This run uses the IHP SG13G2 PDK with a modified .lib file. The gates' delay, capacitance and power values were changed, so the results differ from those of the original IHP SG13G2. The other PDK files (.lef, .gds, wire RC) are unchanged.

$ cat config.mk
export PLATFORM = ihp-sg13g2
export DESIGN_NAME = spi_page_loader
export DESIGN_NICKNAME = d
export VERILOG_FILES = /design/src/rtl/bubble_pkg.sv /design/src/rtl/spi_shift_engine.sv /design/src/rtl/spi_page_loader.sv
export SDC_FILE = /design/constraint.sdc
export NUM_CORES = 1
export LEC_CHECK = 0
export BUFFER_PORTS_ARGS = -buffer_cell sg13g2_buf_1
export CAP_MARGIN = 40
export CORE_MARGIN = 20
export CORE_UTILIZATION = 45
export CTS_CLUSTER_SIZE = 7
export DETAILED_ROUTE_END_ITERATION = 10
export LIB_FILES = /design/modified/sg13g2_stdcell_typ_1p20V_25C.lib
export MAX_ROUTING_LAYER = Metal4
export PLACE_DENSITY_LB_ADDON = 0.1
export SLEW_MARGIN = 20
export SYNTH_ARGS = -nofsm -noshare
export SYNTH_HDL_FRONTEND = slang
export SYNTH_SLANG_ARGS = --single-unit
$ cat constraint.sdc
create_clock -name master_clock -period 1.32 [get_ports master_clock]
set_input_delay 0.396 -clock master_clock [delete_from_list [all_inputs] [get_ports master_clock]]
set_output_delay 0.396 -clock master_clock [all_outputs]
set_load 0.01 [all_outputs]
$ cat src/rtl/bubble_pkg.sv
`default_nettype none
// ============================================================================
// Module      : bubble_pkg
// Description : Shared constants and state encoding for the SPI page loader.
// Revision    : 1.0 - initial release
// ============================================================================
package bubble_pkg;

    localparam logic [7:0]  SPI_CMD_READ = 8'h03;
    localparam logic [11:0] BOOT_PAGE    = 12'h805;
    localparam int          PAGE_ENTRIES = 512;
    localparam int          BOOT_ENTRIES = 2048;

    typedef enum logic [2:0] {
        IDLE = 3'd0,
        CMD  = 3'd1,
        ADDR = 3'd2,
        DATA = 3'd3,
        DONE = 3'd4
    } state_e;

endpackage
`default_nettype wire

$ cat src/rtl/spi_shift_engine.sv
`default_nettype none
// ============================================================================
// Module      : spi_shift_engine
// Description : SPI mode-0 clock divider with rise/fall bit strobes and MISO sampling.
// Revision    : 1.0 - initial release
// ============================================================================
module spi_shift_engine #(
    parameter int SCLK_HALF = 2
) (
    input  logic clk,
    input  logic rst,
    input  logic i_run,
    input  logic i_clear,
    input  logic i_hold,
    input  logic i_miso,
    output logic o_sclk,
    output logic o_bit_tick_rise,
    output logic o_bit_tick_fall,
    output logic o_rx_bit,
    output logic o_rx_valid
);

    logic [3:0] cnt_q, cnt_d;
    logic       sclk_q, sclk_d;
    logic       rx_bit_q, rx_bit_d;
    logic       rx_valid_q, rx_valid_d;
    logic       w_half_end;

    assign w_half_end      = (cnt_q == 4'(SCLK_HALF - 1));
    assign o_bit_tick_rise = i_run && !sclk_q && !i_hold && w_half_end;
    assign o_bit_tick_fall = i_run && sclk_q && w_half_end;

    // Strobes never depend on i_clear, so the caller may derive i_clear from its next state.
    always_comb begin
        cnt_d      = cnt_q;
        sclk_d     = sclk_q;
        rx_bit_d   = o_bit_tick_rise ? i_miso : rx_bit_q;
        rx_valid_d = o_bit_tick_rise;
        if (!i_run || i_clear || (!sclk_q && i_hold)) begin
            cnt_d  = 4'd0;
            sclk_d = 1'b0;
        end else if (w_half_end) begin
            cnt_d  = 4'd0;
            sclk_d = ~sclk_q;
        end else begin
            cnt_d  = cnt_q + 4'd1;
        end
    end

    always_ff @(posedge clk) begin
        if (rst) begin
            cnt_q      <= 4'd0;
            sclk_q     <= 1'b0;
            rx_bit_q   <= 1'b0;
            rx_valid_q <= 1'b0;
        end else begin
            cnt_q      <= cnt_d;
            sclk_q     <= sclk_d;
            rx_bit_q   <= rx_bit_d;
            rx_valid_q <= rx_valid_d;
        end
    end

    assign o_sclk     = sclk_q;
    assign o_rx_bit   = rx_bit_q;
    assign o_rx_valid = rx_valid_q;

endmodule
`default_nettype wire

$ cat src/rtl/spi_page_loader.sv
`default_nettype none
// ============================================================================
// Module      : spi_page_loader
// Description : Fetches a page or bootloader block from SPI NOR flash and unpacks
//               it into 2-bit entries of the bubble output buffer.
// Revision    : 1.0 - initial release
// ============================================================================
module spi_page_loader
    import bubble_pkg::*;
#(
    parameter int          SCLK_HALF    = 2,
    parameter int          PAGE_ENTRIES = bubble_pkg::PAGE_ENTRIES,
    parameter int          BOOT_ENTRIES = bubble_pkg::BOOT_ENTRIES,
    parameter logic [11:0] BOOT_PAGE    = bubble_pkg::BOOT_PAGE
) (
    input  logic        master_clock,
    input  logic        reset,
    input  logic [2:0]  image_number,
    input  logic [21:0] start_of_page_address,
    input  logic        load_page,
    input  logic        load_bootloader,
    output logic [10:0] bubble_buffer_write_address,
    output logic [1:0]  bubble_buffer_data_input,
    output logic        bubble_buffer_write_enable,
    output logic        bubble_buffer_write_clock,
    output logic        spi_cs_n,
    output logic        spi_sclk,
    output logic        spi_mosi,
    input  logic        spi_miso,
    output logic        busy,
    output logic        done
);

    state_e      state_q, state_n;
    logic        prev_page_q, prev_page_d, prev_boot_q, prev_boot_d;
    logic        boot_q, boot_d;
    logic [30:0] tx_q, tx_d;
    logic [4:0]  bit_cnt_q, bit_cnt_d;
    logic [12:0] rx_cnt_q, rx_cnt_d;
    logic [11:0] tgt_q, tgt_d;
    logic        pair_q, pair_d, first_q, first_d;
    logic [10:0] addr_q, addr_d;
    logic [1:0]  data_q, data_d;
    logic        we_n_q, we_n_d, cs_n_q, cs_n_d, mosi_q, mosi_d;
    logic        busy_q, busy_d, done_q, done_d;

    logic        w_trig_page, w_trig_boot, w_abort, w_last, w_hold;
    logic        w_run, w_clear, w_rise, w_fall, w_rx_bit, w_rx_valid;
    logic [23:0] w_flash_addr;

    assign w_trig_page  = prev_page_q & ~load_page;
    assign w_trig_boot  = prev_boot_q & ~load_bootloader;
    assign w_abort      = boot_q ? load_bootloader : load_page;
    assign w_last       = ({1'b0, addr_q} == (tgt_q - 12'd1));
    assign w_hold       = (state_q == DATA) && (rx_cnt_q == {tgt_q, 1'b0});
    assign w_run        = (state_q == CMD) || (state_q == ADDR) || (state_q == DATA);
    assign w_clear      = !((state_n == CMD) || (state_n == ADDR) || (state_n == DATA));
    assign w_flash_addr = w_trig_boot ? {2'b00, image_number, BOOT_PAGE, 7'b0}
                                      : {2'b00, start_of_page_address};

    spi_shift_engine #(.SCLK_HALF(SCLK_HALF)) u_engine (
        .clk             (master_clock),
        .rst             (reset),
        .i_run           (w_run),
        .i_clear         (w_clear),
        .i_hold          (w_hold),
        .i_miso          (spi_miso),
        .o_sclk          (spi_sclk),
        .o_bit_tick_rise (w_rise),
        .o_bit_tick_fall (w_fall),
        .o_rx_bit        (w_rx_bit),
        .o_rx_valid      (w_rx_valid)
    );

    always_ff @(posedge master_clock) begin
        if (reset) state_q <= IDLE;
        else       state_q <= state_n;
    end

    always_comb begin
        state_n = state_q;
        case (state_q)
            IDLE: if (w_trig_page || w_trig_boot)      state_n = CMD;
            CMD:  if (w_abort)                         state_n = IDLE;
                  else if (w_fall && bit_cnt_q == 5'd7) state_n = ADDR;
            ADDR: if (w_abort)                          state_n = IDLE;
                  else if (w_fall && bit_cnt_q == 5'd31) state_n = DATA;
            DATA: if (w_abort)                          state_n = IDLE;
                  else if (!we_n_q && w_last)           state_n = DONE;
            DONE:                                       state_n = IDLE;
            default:                                    state_n = IDLE;
        endcase
    end

    // Registered outputs follow the next state, so cs_n/busy/done change with the state itself.
    always_comb begin
        prev_page_d = load_page;
        prev_boot_d = load_bootloader;
        boot_d      = boot_q;
        tx_d        = tx_q;
        bit_cnt_d   = bit_cnt_q;
        rx_cnt_d    = rx_cnt_q;
        tgt_d       = tgt_q;
        pair_d      = pair_q;
        first_d     = first_q;
        addr_d      = addr_q;
        data_d      = data_q;
        mosi_d      = mosi_q;
        we_n_d      = 1'b1;
        cs_n_d      = w_clear;
        busy_d      = (state_n != IDLE);
        done_d      = (state_n == DONE);
        case (state_q)
            IDLE: if (w_trig_page || w_trig_boot) begin
                boot_d    = w_trig_boot;
                tx_d      = {SPI_CMD_READ[6:0], w_flash_addr};
                mosi_d    = SPI_CMD_READ[7];
                tgt_d     = w_trig_boot ? 12'(BOOT_ENTRIES) : 12'(PAGE_ENTRIES);
                addr_d    = 11'd0;
                bit_cnt_d = 5'd0;
                rx_cnt_d  = 13'd0;
                pair_d    = 1'b0;
            end
            CMD, ADDR: if (w_fall) begin
                bit_cnt_d = bit_cnt_q + 5'd1;
                mosi_d    = tx_q[30];
                tx_d      = {tx_q[29:0], 1'b0};
            end
            DATA: begin
                if (w_rise) rx_cnt_d = rx_cnt_q + 13'd1;
                if (w_rx_valid) begin
                    if (!pair_q) begin
                        first_d = w_rx_bit;
                        pair_d  = 1'b1;
                    end else begin
                        data_d  = {first_q, w_rx_bit};
                        we_n_d  = (state_n != DATA);
                        pair_d  = 1'b0;
                    end
                end
                if (!we_n_q && !w_last) addr_d = addr_q + 11'd1;
            end
            default: ;
        endcase
        if (w_clear) mosi_d = 1'b0;
    end

    always_ff @(posedge master_clock) begin
        if (reset) begin
            prev_page_q <= 1'b1;
            prev_boot_q <= 1'b1;
            boot_q      <= 1'b0;
            tx_q        <= 31'd0;
            bit_cnt_q   <= 5'd0;
            rx_cnt_q    <= 13'd0;
            tgt_q       <= 12'd0;
            pair_q      <= 1'b0;
            first_q     <= 1'b0;
            addr_q      <= 11'd0;
            data_q      <= 2'd0;
            mosi_q      <= 1'b0;
            we_n_q      <= 1'b1;
            cs_n_q      <= 1'b1;
            busy_q      <= 1'b0;
            done_q      <= 1'b0;
        end else begin
            prev_page_q <= prev_page_d;
            prev_boot_q <= prev_boot_d;
            boot_q      <= boot_d;
            tx_q        <= tx_d;
            bit_cnt_q   <= bit_cnt_d;
            rx_cnt_q    <= rx_cnt_d;
            tgt_q       <= tgt_d;
            pair_q      <= pair_d;
            first_q     <= first_d;
            addr_q      <= addr_d;
            data_q      <= data_d;
            mosi_q      <= mosi_d;
            we_n_q      <= we_n_d;
            cs_n_q      <= cs_n_d;
            busy_q      <= busy_d;
            done_q      <= done_d;
        end
    end

    assign bubble_buffer_write_address = addr_q;
    assign bubble_buffer_data_input    = data_q;
    assign bubble_buffer_write_enable  = we_n_q;
    assign bubble_buffer_write_clock   = master_clock;
    assign spi_cs_n                    = cs_n_q;
    assign spi_mosi                    = mosi_q;
    assign busy                        = busy_q;
    assign done                        = done_q;

endmodule
`default_nettype wire

$ cat ihp-sg13g2_excerpts/config.mk
# Some lines of ihp-sg13g2/config.mk
# A value set with ?= is a default, which the design's own settings replace.
export DONT_USE_CELLS += \
sg13g2_lgcp_1 \
sg13g2_sighold \
sg13g2_slgcp_1 \
sg13g2_dfrbp_2
export IO_PLACER_V ?= Metal2
export IO_PLACER_H ?= Metal3
export MIN_ROUTING_LAYER    ?= Metal2
export MAX_ROUTING_LAYER    ?= Metal5
$ cat ihp-sg13g2_excerpts/tech.lef
# Some lines of ihp-sg13g2/lef/sg13g2_tech.lef
LAYER Metal2
  TYPE ROUTING ;
  DIRECTION VERTICAL ;
  PITCH 0.48 ;
  WIDTH 0.20 ;
END Metal2
LAYER Metal3
  TYPE ROUTING ;
  DIRECTION HORIZONTAL ;
  PITCH 0.42 ;
  WIDTH 0.20 ;
END Metal3
LAYER Metal4
  TYPE ROUTING ;
  DIRECTION VERTICAL ;
  PITCH 0.48 ;
  WIDTH 0.20 ;
END Metal4
LAYER Metal5
  TYPE ROUTING ;
  DIRECTION HORIZONTAL ;
  PITCH 0.42 ;
  WIDTH 0.20 ;
END Metal5
# Some lines of ihp-sg13g2/lef/sg13g2_stdcell.lef
SITE CoreSite
  CLASS CORE ;
  SIZE 0.48 BY 3.78 ;
END CoreSite
$ cat ihp-sg13g2_excerpts/setRC.tcl
# Some lines of ihp-sg13g2/setRC.tcl
# Resistance in kohm and capacitance in pF, per um of wire. Final timing uses extracted values instead.
set_layer_rc -layer Metal2 -resistance 2.53519E-03 -capacitance 1.69121E-04
set_layer_rc -layer Metal3 -resistance 1.54329E-03 -capacitance 1.82832E-04
set_layer_rc -layer Metal4 -resistance 6.31424E-04 -capacitance 1.66454E-04
set_layer_rc -layer Metal5 -resistance 6.84051E-04 -capacitance 8.57431E-05
set_wire_rc -signal -resistance 2.07259E-03 -capacitance 1.73072E-04
set_wire_rc -clock -resistance 2.48603E-03 -capacitance 1.44812E-04
$ cat ihp-sg13g2_excerpts/modified/cells.lib
/* Modified .lib (not the original IHP SG13G2 values) */
/* Excerpt of the modified library that the flow read. It holds, for a selection of cell families,
   the type with the most total area after synthesis of the first run. The tables are samples, cut
   to their first index points. Other cells, attributes and tables are omitted. */
/* /design/modified/sg13g2_stdcell_typ_1p20V_25C.lib (modified) */
library (sg13g2_stdcell_typ_1p20V_25C) {
  delay_model : table_lookup;
  capacitive_load_unit (1,pf);
  leakage_power_unit : "1pW";
  time_unit : "1ns";
  voltage_unit : "1V";
  nom_voltage : 1.2;
  power_lut_template (POWER_7x7ds1) {
    variable_1 : input_transition_time;
    variable_2 : total_output_net_capacitance;
  }
  lu_table_template (TIMING_DELAY_7x7ds1) {
    variable_1 : input_net_transition;
    variable_2 : total_output_net_capacitance;
  }
  power_lut_template (passive_POWER_7x1ds1) {
    variable_1 : input_transition_time;
  }
  cell (sg13g2_a21oi_1) {
    area : 9.072;
    cell_leakage_power : 83.5682;
    pin (Y) {
      direction : "output";
      function : "!((A1*A2)+B1)";
      timing () {
        related_pin : "A1";
        timing_sense : negative_unate;
        timing_type : combinational;
        cell_rise (TIMING_DELAY_7x7ds1) {
          index_1 ("0.0186, 0.0966");
          index_2 ("0.001, 0.0234, 0.039");
          values ( \
            "0.0417501, 0.159046, 0.239175", \
            "0.0646565, 0.187934, 0.268441" \
          );
        }
      }
      internal_power () {
        related_pin : "B1";
        rise_power (POWER_7x7ds1) {
          index_1 ("0.0186, 0.0966");
          index_2 ("0.001, 0.0234");
          values ( \
            "0.00302055, 0.00362321", \
            "0.00294049, 0.00328801" \
          );
        }
      }
    }
    pin (A1) {
      direction : "input";
      capacitance : 0.00331531;
      rise_capacitance : 0.00328451;
      fall_capacitance : 0.00334611;
    }
    pin (A2) {
      direction : "input";
      capacitance : 0.00335444;
      rise_capacitance : 0.0034054;
      fall_capacitance : 0.00330348;
    }
    pin (B1) {
      direction : "input";
      capacitance : 0.00316612;
      rise_capacitance : 0.00324368;
      fall_capacitance : 0.00308857;
    }
  }
  cell (sg13g2_and2_1) {
    area : 9.072;
    cell_leakage_power : 126.601;
    pin (X) {
      direction : "output";
      function : "(A*B)";
      timing () {
        related_pin : "A";
        timing_sense : positive_unate;
        timing_type : combinational;
        cell_rise (TIMING_DELAY_7x7ds1) {
          index_1 ("0.0186, 0.0966, 0.174");
          index_2 ("0.001, 0.0234, 0.039");
          values ( \
            "0.079557, 0.162098, 0.214542", \
            "0.118185, 0.201894, 0.254246", \
            "0.143533, 0.228234, 0.280858" \
          );
        }
      }
    }
    pin (A) {
      direction : "input";
      capacitance : 0.0020849;
      rise_capacitance : 0.00208638;
      fall_capacitance : 0.00208341;
    }
    pin (B) {
      direction : "input";
      capacitance : 0.00207962;
      rise_capacitance : 0.00212339;
      fall_capacitance : 0.00203585;
    }
  }
  cell (sg13g2_buf_1) {
    area : 7.2576;
    cell_leakage_power : 107.007;
    pin (X) {
      direction : "output";
      function : "A";
      timing () {
        related_pin : "A";
        timing_sense : positive_unate;
        timing_type : combinational;
        cell_rise (TIMING_DELAY_7x7ds1) {
          index_1 ("0.0186, 0.0966");
          index_2 ("0.001, 0.0234");
          values ( \
            "0.0362817, 0.08418", \
            "0.0605712, 0.108936" \
          );
        }
      }
    }
    pin (A) {
      direction : "input";
      capacitance : 0.00235393;
      rise_capacitance : 0.00238444;
      fall_capacitance : 0.00232341;
    }
  }
  cell (sg13g2_dfrbpq_1) {
    area : 48.9888;
    cell_leakage_power : 357.361;
    pin (Q) {
      direction : "output";
      function : "IQ";
      timing () {
        related_pin : "CLK";
        timing_sense : non_unate;
        timing_type : rising_edge;
        cell_rise (TIMING_DELAY_7x7ds1) {
          index_1 ("0.0186, 0.0966");
          index_2 ("0.001, 0.0234, 0.039");
          values ( \
            "0.134428, 0.190538, 0.22779", \
            "0.166739, 0.223344, 0.260695" \
          );
        }
      }
    }
    pin (CLK) {
      direction : "input";
      capacitance : 0.00296356;
      rise_capacitance : 0.0031772;
      fall_capacitance : 0.0027143;
      internal_power () {
        rise_power (passive_POWER_7x1ds1) {
          index_1 ("0.0186, 0.0966, 0.174");
          values ( \
            "0.0114887, 0.0110869, 0.0111144" \
          );
        }
      }
    }
    pin (D) {
      direction : "input";
      capacitance : 0.00151899;
      rise_capacitance : 0.0015082;
      fall_capacitance : 0.0015298;
    }
    pin (RESET_B) {
      direction : "input";
      capacitance : 0.00544273;
      rise_capacitance : 0.00545335;
      fall_capacitance : 0.00543387;
    }
    ff (IQ,IQN) {
      clear : "RESET_B'";
      clocked_on : "CLK";
      next_state : "D";
    }
  }
  cell (sg13g2_inv_1) {
    area : 5.4432;
    cell_leakage_power : 49.1425;
    pin (Y) {
      direction : "output";
      function : "!(A)";
      timing () {
        related_pin : "A";
        timing_sense : negative_unate;
        timing_type : combinational;
        cell_rise (TIMING_DELAY_7x7ds1) {
          index_1 ("0.0186, 0.0966");
          index_2 ("0.001, 0.0234");
          values ( \
            "0.020976, 0.0865948", \
            "0.0406301, 0.129927" \
          );
        }
      }
    }
    pin (A) {
      direction : "input";
      capacitance : 0.0026954;
      rise_capacitance : 0.00274405;
      fall_capacitance : 0.00264677;
    }
  }
  cell (sg13g2_mux2_1) {
    area : 18.144;
    cell_leakage_power : 243.876;
    pin (X) {
      direction : "output";
      function : "(!S*A0)+(S*A1)";
      timing () {
        related_pin : "A0";
        timing_sense : positive_unate;
        timing_type : combinational;
        cell_rise (TIMING_DELAY_7x7ds1) {
          index_1 ("0.0186, 0.0966");
          index_2 ("0.001, 0.0234, 0.039");
          values ( \
            "0.0660981, 0.125182, 0.16232", \
            "0.0958103, 0.155173, 0.192392" \
          );
        }
      }
    }
    pin (A0) {
      direction : "input";
      capacitance : 0.00322544;
      rise_capacitance : 0.00327469;
      fall_capacitance : 0.00317617;
    }
    pin (A1) {
      direction : "input";
      capacitance : 0.00334615;
      rise_capacitance : 0.0033952;
      fall_capacitance : 0.00329709;
    }
    pin (S) {
      direction : "input";
      capacitance : 0.00585836;
      rise_capacitance : 0.00591204;
      fall_capacitance : 0.00580467;
    }
  }
  cell (sg13g2_nand2_1) {
    area : 7.2576;
    cell_leakage_power : 38.9979;
    pin (Y) {
      direction : "output";
      function : "!(A*B)";
      timing () {
        related_pin : "A";
        timing_sense : negative_unate;
        timing_type : combinational;
        cell_rise (TIMING_DELAY_7x7ds1) {
          index_1 ("0.0186, 0.0966");
          index_2 ("0.001, 0.0234");
          values ( \
            "0.0161298, 0.0616708", \
            "0.031031, 0.0919542" \
          );
        }
      }
    }
    pin (A) {
      direction : "input";
      capacitance : 0.0023376;
      rise_capacitance : 0.00237139;
      fall_capacitance : 0.00230382;
    }
    pin (B) {
      direction : "input";
      capacitance : 0.00241228;
      rise_capacitance : 0.00250778;
      fall_capacitance : 0.00231676;
    }
  }
  cell (sg13g2_nor2_1) {
    area : 7.2576;
    cell_leakage_power : 44.7787;
    pin (Y) {
      direction : "output";
      function : "!(A+B)";
      timing () {
        related_pin : "A";
        timing_sense : negative_unate;
        timing_type : combinational;
        cell_rise (TIMING_DELAY_7x7ds1) {
          index_1 ("0.0186, 0.0966");
          index_2 ("0.001, 0.0234, 0.039");
          values ( \
            "0.0276856, 0.114125, 0.173379", \
            "0.043303, 0.134666, 0.19412" \
          );
        }
      }
    }
    pin (A) {
      direction : "input";
      capacitance : 0.00246295;
      rise_capacitance : 0.00243987;
      fall_capacitance : 0.00248604;
    }
    pin (B) {
      direction : "input";
      capacitance : 0.00236444;
      rise_capacitance : 0.00242414;
      fall_capacitance : 0.00230473;
    }
  }
  cell (sg13g2_o21ai_1) {
    area : 9.072;
    cell_leakage_power : 94.98;
    pin (Y) {
      direction : "output";
      function : "!((A1+A2)*B1)";
      timing () {
        related_pin : "A1";
        timing_sense : negative_unate;
        timing_type : combinational;
        cell_rise (TIMING_DELAY_7x7ds1) {
          index_1 ("0.0186, 0.0966");
          index_2 ("0.001, 0.0234, 0.039");
          values ( \
            "0.0695152, 0.232572, 0.344223", \
            "0.0991622, 0.266273, 0.378219" \
          );
        }
      }
      internal_power () {
        related_pin : "B1";
        rise_power (POWER_7x7ds1) {
          index_1 ("0.0186, 0.0966");
          index_2 ("0.001, 0.0234, 0.039");
          values ( \
            "0.00203685, 0.00265452, 0.00264535", \
            "0.00185239, 0.00237064, 0.00241751" \
          );
        }
      }
    }
    pin (A1) {
      direction : "input";
      capacitance : 0.0032704;
      rise_capacitance : 0.00336025;
      fall_capacitance : 0.00318055;
    }
    pin (A2) {
      direction : "input";
      capacitance : 0.00324038;
      rise_capacitance : 0.00342171;
      fall_capacitance : 0.00305905;
    }
    pin (B1) {
      direction : "input";
      capacitance : 0.00311334;
      rise_capacitance : 0.00320063;
      fall_capacitance : 0.00302605;
    }
  }
  cell (sg13g2_or3_1) {
    area : 12.7008;
    cell_leakage_power : 97.5384;
    pin (X) {
      direction : "output";
      function : "(A+B+C)";
      timing () {
        related_pin : "A";
        timing_sense : positive_unate;
        timing_type : combinational;
        cell_rise (TIMING_DELAY_7x7ds1) {
          index_1 ("0.0186, 0.0966, 0.174");
          index_2 ("0.001, 0.0234, 0.039");
          values ( \
            "0.0690753, 0.141451, 0.18822", \
            "0.112823, 0.18562, 0.232347", \
            "0.142566, 0.216532, 0.263218" \
          );
        }
      }
    }
    pin (A) {
      direction : "input";
      capacitance : 0.00313902;
      rise_capacitance : 0.00315182;
      fall_capacitance : 0.00312623;
    }
    pin (B) {
      direction : "input";
      capacitance : 0.00305843;
      rise_capacitance : 0.0031029;
      fall_capacitance : 0.00301396;
    }
    pin (C) {
      direction : "input";
      capacitance : 0.00290773;
      rise_capacitance : 0.00302426;
      fall_capacitance : 0.0027912;
    }
  }
  cell (sg13g2_tiehi) {
    area : 7.2576;
    cell_leakage_power : 54.0015;
    pin (L_HI) {
      direction : "output";
      function : "1";
    }
  }
  cell (sg13g2_xnor2_1) {
    area : 14.5152;
    cell_leakage_power : 126.599;
    pin (Y) {
      direction : "output";
      function : "!(A^B)";
      timing () {
        related_pin : "A";
        timing_sense : non_unate;
        timing_type : combinational;
        cell_rise (TIMING_DELAY_7x7ds1) {
          index_1 ("0.0186, 0.0966, 0.174");
          index_2 ("0.001, 0.0234");
          values ( \
            "0.0609236, 0.208785", \
            "0.0917703, 0.244813", \
            "0.110933, 0.275931" \
          );
        }
      }
    }
    pin (A) {
      direction : "input";
      capacitance : 0.00528448;
      rise_capacitance : 0.00531568;
      fall_capacitance : 0.00525328;
    }
    pin (B) {
      direction : "input";
      capacitance : 0.00478301;
      rise_capacitance : 0.00480303;
      fall_capacitance : 0.00476299;
    }
  }
}
(results with the modified .lib)
Yosys cells after proc, flatten, opt, wreduce, memory -nomap -nowiden --
Cells that the tools add are included.
Storage, ports and cells: register bits 94, bits in latches 0, RAM bits 0, memory bits (read-only) 0, input bits 30, output and inout bits 20, logic and storage cells 122, memories kept 0
Operators by class: add/sub/neg operators 5, $mul 0, div/mod/pow operators 0, magnitude comparators 0, equality and inequality tests 18, shift-type cells 0, multiplexer cells 29, bitwise operators 9, reductions and logical operators 40
Operators with widths (number):
- $mux W31 | 2
- $pmux W31 S2 | 1
- $mux W13 | 2
- $pmux W13 S2 | 1
- $mux W11 | 2
- $mux W22 | 1
- $pmux W11 S2 | 1
- $mux W3 | 7
- $reduce_and A3 Y1 | 6
- $add A13 B1 Y13 const B | 1
- $eq A13 B13 Y1 | 1
- $eq A11 B12 Y1 | 1
- $eq A3 B2 Y1 const B | 4
- $mux W12 | 1
- $pmux W3 S4 | 1
- $sub A12 B1 Y12 const B | 1
- $add A11 B1 Y11 const B | 1
- $logic_and A1 B1 Y1 | 11
- $mux W5 | 2
- $pmux W5 S2 | 1
- $logic_or A1 B1 Y1 | 7
- $not A1 Y1 | 7
- $eq A3 B1 Y1 const B | 2
- $logic_not A1 Y1 | 6
- other kinds (19) | 31

Depth between registers and ports, before layout --
Gate-level depths: netlist of the first run.
depth in word-level cells 16, mapped depth 9

Modules after synthesis --
Synthesis of the first run repeated with hierarchy kept, for this count alone.
Second synthesis, totals: cells, all modules 457, area total of the unflattened synthesis 7585.0 µm²
Modules (own cells, without submodules):
- spi_page_loader | instances 1, cells each 422, area each 6953.6 µm²
- spi_shift_engine | instances 1, cells each 35, area each 631.4 µm²

The excerpt's cells in the synthesized netlist of the first run --
Instances and area:
- dfrbpq_1 | number 82, area of all instances 4017.1 µm²
- o21ai_1 | number 61, area of all instances 553.4 µm²
- a21oi_1 | number 52, area of all instances 471.7 µm²
- nand2_1 | number 49, area of all instances 355.6 µm²
- nor2_1 | number 35, area of all instances 254.0 µm²
- buf_1 | number 31, area of all instances 225.0 µm²
- mux2_1 | number 11, area of all instances 199.6 µm²
- and2_1 | number 12, area of all instances 108.9 µm²
- or3_1 | number 8, area of all instances 101.6 µm²
- xnor2_1 | number 7, area of all instances 101.6 µm²
- inv_1 | number 13, area of all instances 70.8 µm²
- tiehi | number 1, area of all instances 7.3 µm²
- types not in the excerpt (20) | number 132, area of all instances 1424.2 µm²
- total | number 494, area of all instances 7890.7 µm²

(results with the modified .lib)
==> results.py, run 1 <==
metrics = {
    "status": {
        "status": "complete, but fails checks",
        "violations": "max-fanout violations",
    },
    "route": {
        "route.detailed.drc": 0,
        "drtAntennaViolNets": 0,
        "vias_per_cell": 5.70,
        "drt-total-wl_mm": 14.7,
        "wl_metal3_mm": 6.49,
        "wl_metal4_um": 229,
        "wl_per_cell_um": 21.9,
        "route.vias.total": 3807,
        "wl_metal2_mm": 7.94,
        "drtIter0Drc": 179,
        "drt-pass1-iter-count": 4,
    },
    "finish": {
        "diodes": 0,
        "fill_cells": 956,
        "area_growth_pct": 20.4,
        "layout_commonest_cell": "buf_1",
        "fin_area_um2": 9500,
        "nets": 687,
        "fin_util_pct": 56.0,
        "layout_common_cells": "buf_1 (92), dfrbpq_1 (82), tiehi (82), o21ai_1 (61), a21oi_1 (52)",
        "drive_gt1_share_pct": 7.04,
    },
    "power_and_ir_drop": {
        "totalPowerFinal_w": 0.00598,
        "power_leakage_nw": 452,
        "peakVddDrop_mv": 6.77,
        "p_per_area_nw_per_um2": 630,
    },
    "grt": {
        "grtUsagemetal3_pct": 11.1,
        "busiest_layer": "Metal2",
        "grt_pass1_vias": 3884,
        "gr-usage-all-layers_pct": 9.71,
        "grtUsagemetal2_pct": 17.6,
        "use_metal4_pct": 0,
        "grt_max_degree": 17,
        "grt_pass1_wl_mm": 23.7,
        "antenna_found_initial": 0,
        "gr-total-overflow": 0,
    },
    "setup_path": {
        "cp_max_fo": 16,
        "critical_path_arrival_ps": 880,
        "required_ps": 920,
        "cp-start-kind": "clock port",
        "worstSetupPathType": "clk2out",
        "cp-end-kind": "output pin",
    },
    "place": {
        "place_area_um2": 8950,
        "place.gp.congestion": 0.625,
        "place_ws_ps": -37.9,
        "port_buffers": 49,
        "hpwl_mm": 11.4,
    },
    "cts": {
        "clock-root-buffer": "buf_4",
        "hold_buffers": 0,
        "clk_pin_slew_ps": 20,
        "cts_max_level": 4,
        "cts.path.max_buffers": 2,
        "cts_tree": "built",
        "insertion_delay_ps": 160,
        "cts-buffers-inserted": 17,
    },
    "sta": {
        "tightest_slew_ps": 257,
        "fin_ws_ps": 48.4,
        "slew_viol_final": 0,
        "finalSetupViolCount": 0,
        "hold_viol_final": 0,
        "slew_headroom_pct": 89.7,
        "tns_ps": 0,
        "rsz0062_at_grt": "false",
        "fanout_violations": 1,
        "skew_ps": 3.64,
    },
    "floorplanning": {
        "rows": 34,
        "die_w_um": 172,
        "nWellTaps": 0,
        "core-area_um2": 17000,
        "start_util_pct": 46.5,
        "die_area_um2": 29700,
        "io_pins": 50,
        "die_h_um": 172,
    },
    "synth": {
        "synth_cell_type_count": 32,
        "syn_avg_cell_area_um2": 16.0,
        "synthCells": 494,
        "ys_seq_elements": 82,
        "yosysWarnings": 1,
        "ys_seq_area_share_pct": 50.9,
        "netlist_area_um2": 7890,
    },
    "job": {
        "cap_violations": 0,
    },
    "worst_hold_path": {
        "hp-class": "reg2reg",
    },
}
per-layer routing:
| layer | share of wire [%] | up-vias |
|---|---|---|
| Metal3 | 44 | 69 |
| Metal1 | - | 2057 |
| Metal2 | 54 | 1681 |
| Metal4 | 1.6 | 0 |
| Metal5 | 0 | - |
stage by stage:
| stage | std cells | hold WS, ps |
|---|---|---|
| floorplan | 575 | 219 |
| global placement | 636 | 228 |
| detailed placement | 636 | 231 |
| CTS | 667 | 237 |
| global route | 668 | 244 |
| finish | 668 | 236 |
registers in the layout, summed over array words and instances, names as in the netlist, 2 cells and up:
signal and flops:
rx_cnt_q 13, tgt_q 2, bubble_buffer_write_address 11, tx_q 31
bubble_buffer_data_input 2, state_q 2, bit_cnt_q 5, u_engine.cnt_q 4
report_power, final:
group	switching [W]	internal, W
clock network	0.000715	0.00122
logic	0.000232	0.000170
registers	0.0000344	0.00361
total	0.000981	0.00500
synth_stat cells:
cell type / instances / area [um2]
dfrbpq_1: 82 / 4020
o21ai_1: 61 / 553
a21oi_1: 52 / 472
nand2_1: 49 / 356
nor2_1: 35 / 254
buf_1: 31 / 225
nand3_1: 26 / 236
nor3_1: 17 / 154
inv_1: 13 / 70.8
and2_1: 12 / 109
mux2_1: 11 / 200
nand4_1: 11 / 120
buf_2: 9 / 81.6
nand2b_1: 9 / 81.6
or2_1: 8 / 72.6
or3_1: 8 / 102
nor2b_1: 7 / 63.5
xnor2_1: 7 / 102
xor2_1: 7 / 102
a221oi_1: 6 / 87.1
nor4_1: 6 / 65.3
or4_1: 6 / 87.1
nand3b_1: 5 / 63.5
and4_1: 4 / 58.1
a22oi_1: 3 / 32.5
a21oi_2: 2 / 29.0
and3_1: 2 / 25.4
a21o_1: 1 / 12.7
and4_2: 1 / 16.3
nor4_2: 1 / 21.8
or3_2: 1 / 14.5
tiehi: 1 / 7.26
logic make-up after synthesis:
| logic type | count (synthesis) | share of synthesized area (%) |
|---|---|---|
| and+or+nand+nor | 208 | 24.1 |
| AOI/OAI and AO/OA | 125 | 15.0 |
| DFF | 82 | 50.9 |
| buffers and inverters | 53 | 4.78 |
| xor gates and xnor gates | 14 | 2.58 |
| muxes | 11 | 2.53 |
| other | 1 | 0.0920 |
cell type report:
type                            instances  area (um2)  area share (%)
Tie cell                               82         595            6.26
Clock buffer                           31         532            5.60
Timing Repair Buffer                  102         795            8.37
Sequential cell                        82        4020            42.3
Multi-Input combinational cell        358        3490            36.7
Inverter                               13        70.8           0.745
critical path: stages:
cell and delay, ps:
buf_8 80, buf_8 70, buf_1 60
timing repair:
item                       CTS  global route
setup endpoints to repair    4             7
setup buffers                1             1
gates resized for setup      1             1
pin swaps                    1             1
final timing paths:
path	depth (start not counted)	end	start	slack [ps]
worst max-delay path	3	bubble_buffer_write_clock	master_clock	50
worst min-delay path	2	tx_q[25]$_SDFFE_PP0P_	tx_q[24]$_SDFFE_PP0P_	240
worst max register to register	6	spi_mosi$_SDFFE_PP0P_	bit_cnt_q[2]$_SDFFE_PP0P_	130
worst min register to register	2	tx_q[25]$_SDFFE_PP0P_	tx_q[24]$_SDFFE_PP0P_	240
No activity file was read; power rests on OpenSTA's default activity.
==> run 2, diff against run 1 <==
--- a/config.mk
+++ b/config.mk
@@ -9,6 +9,7 @@
 export CAP_MARGIN = 40
 export CORE_MARGIN = 20
 export CORE_UTILIZATION = 45
+export CTS_CLUSTER_DIAMETER = 60
 export CTS_CLUSTER_SIZE = 7
 export DETAILED_ROUTE_END_ITERATION = 10
 export LIB_FILES = /design/modified/sg13g2_stdcell_typ_1p20V_25C.lib
==> constraint.sdc (replaced) <==
create_clock -name master_clock -period 1.32 [get_ports master_clock]
set_input_delay 0.396 -clock master_clock [delete_from_list [all_inputs] [get_ports master_clock]]
set_output_delay 0.396 -clock master_clock [all_outputs]
set_load 0.1 [all_outputs]
(results with the modified .lib)
==> run 2 against run 1 <==
  * The run still ends with max-fanout violations unresolved
  * Die area stayed put
  * Register-to-register slack got worse by 30 ps
  * Critical path depth unchanged
  * First-iteration DRC count is 6.1% lower
  * Non-clock buffer count fell by 1
  * Via count is essentially flat
  * Flip-flop and latch count stayed put
  * Utilization grew 0.30 points
  * Sequential power about the same
  * Critical path type unchanged
==> results.py, run 2 (synthesized netlist as in run 1, its figures left out) <==
metrics = {
    "status": {
        "status": "complete, but fails checks",
        "violations": "max-fanout violations",
    },
    "sta": {
        "hold_viol_final": 0,
        "fin_ws_ps": 34.1,
        "tightest_slew_ps": 315,
        "skew_ps": 3.68,
        "finalSetupViolCount": 0,
        "slew_viol_final": 0,
        "rsz0062_at_grt": "false",
        "slew_headroom_pct": 87.4,
        "fanout_violations": 1,
    },
    "setup_path": {
        "required_ps": 920,
        "crit_family": "buffers and inverters",
        "cp-start-kind": "clock port",
        "cpMostUsedCell": "buf_8",
        "slowest_delay_ps": 80,
        "crit_slowest_cell": "buf_8",
        "worstSetupPathType": "clk2out",
        "crit_buf_inv": 3,
        "cp_max_fo": 16,
        "ff2ff_path_depth": 7,
        "critical_path_arrival_ps": 890,
        "reg2reg_from": "bubble_buffer_write_address[4]$_SDFFE_PP0P_",
        "r2r_setup_slack_ps": 100,
        "cp-end-kind": "output pin",
        "r2r_end": "u_engine.o_sclk$_SDFFE_PP0P_",
        "path_cells": "buf_8, buf_8, buf_8",
    },
    "grt": {
        "grt_pass1_wl_mm": 23.8,
        "grt_max_degree": 17,
        "antenna_found_initial": 0,
        "grt_pass1_vias": 3866,
        "gr-usage-all-layers_pct": 9.71,
        "gr-total-overflow": 0,
    },
    "route": {
        "drtIter0Drc": 168,
        "drt-pass1-iter-count": 4,
        "route.vias.total": 3806,
        "route.detailed.drc": 0,
        "wl_per_cell_um": 22.1,
        "vias_per_cell": 5.71,
        "drt-total-wl_mm": 14.7,
        "drtAntennaViolNets": 0,
    },
    "floorplanning": {
        "io_pins": 50,
        "nWellTaps": 0,
        "die_area_um2": 29700,
        "rows": 34,
        "die_w_um": 172,
        "start_util_pct": 46.5,
        "die_h_um": 172,
        "core-area_um2": 17000,
    },
    "cts": {
        "insertion_delay_ps": 160,
        "clk_pin_slew_ps": 20,
        "clock-root-buffer": "buf_4",
        "cts_max_level": 4,
        "cts-buffers-inserted": 17,
        "hold_buffers": 0,
        "cts.path.max_buffers": 2,
        "cts_tree": "built",
    },
    "finish": {
        "layout_commonest_cell": "buf_1",
        "drive_gt1_share_pct": 8.70,
        "diodes": 0,
        "fin_util_pct": 56.3,
        "multi_input_area_um2": 3490,
        "seq_area_um2": 4020,
        "largest_reg_flops": 31,
        "top_register": "tx_q",
        "fill_cells": 1003,
        "layout_common_cells": "buf_1 (85), tiehi (82), dfrbpq_1 (78), o21ai_1 (61), a21oi_1 (52)",
        "area_growth_pct": 21.0,
        "fin_cells": 667,
        "nets": 686,
    },
    "job": {
        "cap_violations": 0,
    },
    "place": {
        "place_inst": 635,
        "place_ws_ps": -13.1,
        "place.gp.congestion": 0.630,
        "port_buffers": 49,
        "hpwl_mm": 11.3,
    },
    "worst_hold_path": {
        "hp-start": "tx_q[23]$_SDFFE_PP0P_",
        "hold_end": "tx_q[24]$_SDFFE_PP0P_",
        "whs_path_depth": 2,
        "hp-class": "reg2reg",
    },
    "power_and_ir_drop": {
        "peakVddDrop_mv": 10.2,
        "p_per_area_nw_per_um2": 647,
        "power_leakage_nw": 441,
    },
}
[run 2: repair_timing]
item,in CTS,in global routing
hold endpoints to repair,0,0
setup endpoints to repair,1,13
resized for setup,4,3
setup buffers,0,2
pin swaps,0,1
[run 2: area by class of cell]
| class | instances | share of cell area (%) |
|---|---|---|
| inverters | 13 | 0.741 |
| flip-flops and latches | 82 | 42.1 |
| multi-input cells | 358 | 36.6 |
| tie cells | 82 | 6.23 |
| repair buffers | 101 | 8.57 |
| clock buffers | 31 | 5.74 |
[run 2: worst max-delay path by stage]
| stage | endpoint | cells after the start | from |
|---|---|---|---|
| 5_1_grt | bubble_buffer_write_clock | 3 | master_clock |
| 6_report | bubble_buffer_write_clock | 3 | master_clock |
| 4_1_cts | u_engine.o_sclk$_SDFFE_PP0P_ | 5 | bit_cnt_q[0]$_SDFFE_PP0P_ |
| 3_5_place_dp | u_engine.o_sclk$_SDFFE_PP0P_ | 7 | load_bootloader |
| 2_1_floorplan | bubble_buffer_write_enable$_SDFF_PP1_ | 6 | bubble_buffer_write_address[4]$_SDFFE_PP0P_ |
| 3_3_place_gp | u_engine.o_sclk$_SDFFE_PP0P_ | 7 | load_bootloader |
[run 2: through the flow]
| stage | total power (W) | area (um2) | TNS, ps | hold WS (ps) |
|---|---|---|---|---|
| 3_5_place_dp | 0.00420 | 8980 | -13.2 | 230 |
| 5_1_grt | 0.00639 | 9550 | 0 | 248 |
| 6_report | 0.00618 | 9550 | 0 | 229 |
| 2_1_floorplan | 0.00407 | 8490 | 0 | 219 |
| 4_1_cts | 0.00622 | 9520 | 0 | 234 |
| 3_3_place_gp | 0.00420 | 8980 | 0 | 227 |
[run 2: power breakdown]
part	internal [W]	switching, W
Sequential	0.00361	0.0000338
Clock	0.00127	0.000834
Combinational	0.000173	0.000251
Total	0.00506	0.00112
[run 2: metal layers]
layer | global-route usage, % | wire length (um)
Metal2 | 17.8 | 8020
Metal3 | 10.9 | 6480
Metal4 | 0.0155 | 220
Metal5 | - | 0
[run 2: worst reg2reg max path, stage delays in order, from the launching register on]
cell and delay, ps:
dfrbpq_2 180, and4_2 260, nand4_1 140, or4_1 240, buf_4 70, a21oi_2 60, buf_2 90, a221oi_1 70
==> run 3, diff against run 2 <==
--- a/config.mk
+++ b/config.mk
@@ -15,7 +15,6 @@
 export LIB_FILES = /design/modified/sg13g2_stdcell_typ_1p20V_25C.lib
 export MAX_ROUTING_LAYER = Metal4
 export PLACE_DENSITY_LB_ADDON = 0.1
-export SLEW_MARGIN = 20
 export SYNTH_ARGS = -nofsm -noshare
 export SYNTH_HDL_FRONTEND = slang
 export SYNTH_SLANG_ARGS = --single-unit
==> constraint.sdc (replaced) <==
create_clock -name master_clock -period 1.1 [get_ports master_clock]
set_input_delay 0.33 -clock master_clock [delete_from_list [all_inputs] [get_ports master_clock]]
set_output_delay 0.33 -clock master_clock [all_outputs]
set_load 0.1 [all_outputs]
(results with the modified .lib)
==> run 3 against run 2 <==
  * The run still ends with max-fanout violations unresolved
  * Non-clock buffer count up 43
  * Wire length up 4.1%
  * Critical path depth up 4
  * Largest cell class unchanged
  * Highest routed layer unchanged
==> results.py, run 3 (synthesized netlist as in run 1, its figures left out) <==
metrics = {
    "status": {
        "status": "complete, but fails checks",
        "violations": "max-fanout violations",
    },
    "cts": {
        "cts_max_level": 4,
        "insertion_delay_ps": 130,
        "clock-root-buffer": "buf_4",
        "cts_tree": "built",
        "cts-buffers-inserted": 17,
        "cts.path.max_buffers": 2,
        "clk_pin_slew_ps": 20,
    },
    "floorplanning": {
        "die_area_um2": 29700,
        "nWellTaps": 0,
        "die_w_um": 172,
        "start_util_pct": 46.5,
        "rows": 34,
        "core-area_um2": 17000,
        "io_pins": 50,
        "die_h_um": 172,
    },
    "worst_hold_path": {
        "hp-class": "reg2reg",
        "whs_path_depth": 2,
        "hp-start": "tx_q[18]$_SDFFE_PP0P_",
        "hold_end": "tx_q[18]$_SDFFE_PP0P_",
    },
    "setup_path": {
        "cp-start-kind": "register",
        "r2r_setup_slack_ps": 20,
        "required_ps": 1130,
        "crit_slowest_cell": "or4_1",
        "reg2reg_from": "bubble_buffer_write_address[5]$_SDFFE_PP0P_",
        "cp_max_fo": 4,
        "critical_path_arrival_ps": 1110,
        "worstSetupPathType": "reg2reg",
        "path_cells": "and4_1, nand4_1, or4_1, a21oi_2, buf_8, buf_8, a21oi_2",
        "slowest_delay_ps": 250,
        "r2r_end": "u_engine.cnt_q[2]$_SDFF_PP0_",
        "cp-end-kind": "register",
        "ff2ff_path_depth": 7,
    },
    "power_and_ir_drop": {
        "power_leakage_nw": 423,
        "peakVddDrop_mv": 11.6,
        "totalPowerFinal_w": 0.00760,
        "seqPwrFrac_pct": 57.6,
        "clockPowerShare_pct": 34.7,
        "p_per_area_nw_per_um2": 754,
        "p_int_w": 0.00623,
        "power_frac_comb_pct": 7.7,
        "p_switching_w": 0.00137,
        "switching_share_pct": 18.1,
    },
    "route": {
        "drt-pass1-iter-count": 4,
        "drt-total-wl_mm": 15.3,
        "wl_per_cell_um": 21.5,
        "wl_metal2_mm": 8.42,
        "drtAntennaViolNets": 0,
        "wl_metal4_um": 417,
        "route.vias.total": 3984,
        "wl_metal3_mm": 6.49,
        "vias_per_cell": 5.60,
        "route.detailed.drc": 0,
        "drtIter0Drc": 217,
    },
    "sta": {
        "period_needed_ps": 1080,
        "rsz0062_at_grt": "true",
        "slew_headroom_pct": 87.6,
        "period_share_pct": 98.4,
        "finalSetupViolCount": 0,
        "tightest_slew_ps": 312,
        "fanout_violations": 1,
        "hold_viol_final": 0,
        "fmax_mhz": 924,
        "skew_ps": 6.78,
        "slew_viol_final": 0,
    },
    "place": {
        "place_inst": 669,
        "port_buffers": 49,
        "place.gp.congestion": 0.629,
        "hpwl_mm": 11.7,
    },
    "job": {
        "cap_violations": 0,
    },
    "grt": {
        "grt_max_degree": 17,
        "antenna_found_initial": 0,
        "grt_pass1_wl_mm": 24.4,
        "gr-total-overflow": 0,
        "grt_pass1_vias": 4016,
        "gr-usage-all-layers_pct": 9.95,
    },
    "finish": {
        "layout_commonest_cell": "buf_1",
        "fin_util_pct": 59.4,
        "drive_gt1_share_pct": 13.9,
        "fin_cells": 712,
        "top_register": "tx_q",
        "layout_common_cells": "buf_1 (102), tiehi (82), dfrbpq_1 (71), o21ai_1 (61), nand2_1 (49)",
        "nets": 729,
        "largest_reg_flops": 31,
        "diodes": 0,
        "area_growth_pct": 27.7,
        "fill_cells": 951,
    },
}
-- run 3: metal layers --
metal / global-route usage, % / part of all wire [%]
Metal5: - / 0
Metal4: 0.0929 / 2.7
Metal3: 10.9 / 42
Metal2: 18.6 / 55
-- run 3: metrics by stage --
| step | hold slack (ps) | instance area (um2) | TNS (ps) | setup slack [ps] |
|---|---|---|---|---|
| after floorplan | 219 | 8530 | -1880 | -155 |
| after global placement | 223 | 9310 | -1020 | -64.3 |
| after detailed placement | 231 | 9310 | -2390 | -89.0 |
| after CTS | 239 | 9930 | -24.2 | -10.4 |
| after global routing | 249 | 10100 | -370 | -53.0 |
| final | 239 | 10100 | 0 | 17.7 |
-- run 3: worst max path at each step --
| stage | start | to | cells past startpoint |
|---|---|---|---|
| 2_1_floorplan | bubble_buffer_write_address[3]$_SDFFE_PP0P_ | bubble_buffer_write_enable$_SDFF_PP1_ | 6 |
| 3_3_place_gp | load_page | bubble_buffer_write_enable$_SDFF_PP1_ | 6 |
| 3_5_place_dp | load_bootloader | u_engine.cnt_q[1]$_SDFF_PP0_ | 7 |
| 4_1_cts | bubble_buffer_write_address[4]$_SDFFE_PP0P_ | u_engine.cnt_q[2]$_SDFF_PP0_ | 7 |
| 5_1_grt | bit_cnt_q[2]$_SDFFE_PP0P_ | u_engine.cnt_q[1]$_SDFF_PP0_ | 6 |
| 6_report | bubble_buffer_write_address[5]$_SDFFE_PP0P_ | u_engine.cnt_q[2]$_SDFF_PP0_ | 7 |
-- run 3: layout make-up --
cell class / instances / area, um2 / area share [%]
Sequential cell: 82 / 4040 / 40.1
Multi-Input combinational cell: 358 / 3530 / 35.0
Timing Repair Buffer: 144 / 1260 / 12.5
Tie cell: 82 / 595 / 5.91
Clock buffer: 33 / 584 / 5.80
Inverter: 13 / 70.8 / 0.702
-- run 3: power groups by stage --
| stage | Clock (W) | Combinational (W) | Sequential, W |
|---|---|---|---|
| after CTS | 0.00269 | 0.000554 | 0.00438 |
| after floorplan | 0.000143 | 0.000333 | 0.00441 |
| after detailed placement | 0.000143 | 0.000548 | 0.00441 |
| after global placement | 0.000143 | 0.000538 | 0.00440 |
| after global routing | 0.00281 | 0.000640 | 0.00439 |
| final | 0.00264 | 0.000582 | 0.00438 |
-- run 3: what timing repair did --
item | 4_1_cts | 5_1_grt
endpoints found under the setup margin | 7 | 52
setup buffers | 2 | 9
gates resized for setup | 10 | 15
pin swaps | 6 | 17
hold buffers | 0 | 0
-- run 3: worst max-delay path: cells and delay by family (launching register included) --
family / cells / cell delay [ps]
and+or+nand+nor: 3 / 570
DFF: 1 / 150
AOI/OAI and AO/OA: 2 / 140
buffers and inverters: 2 / 120
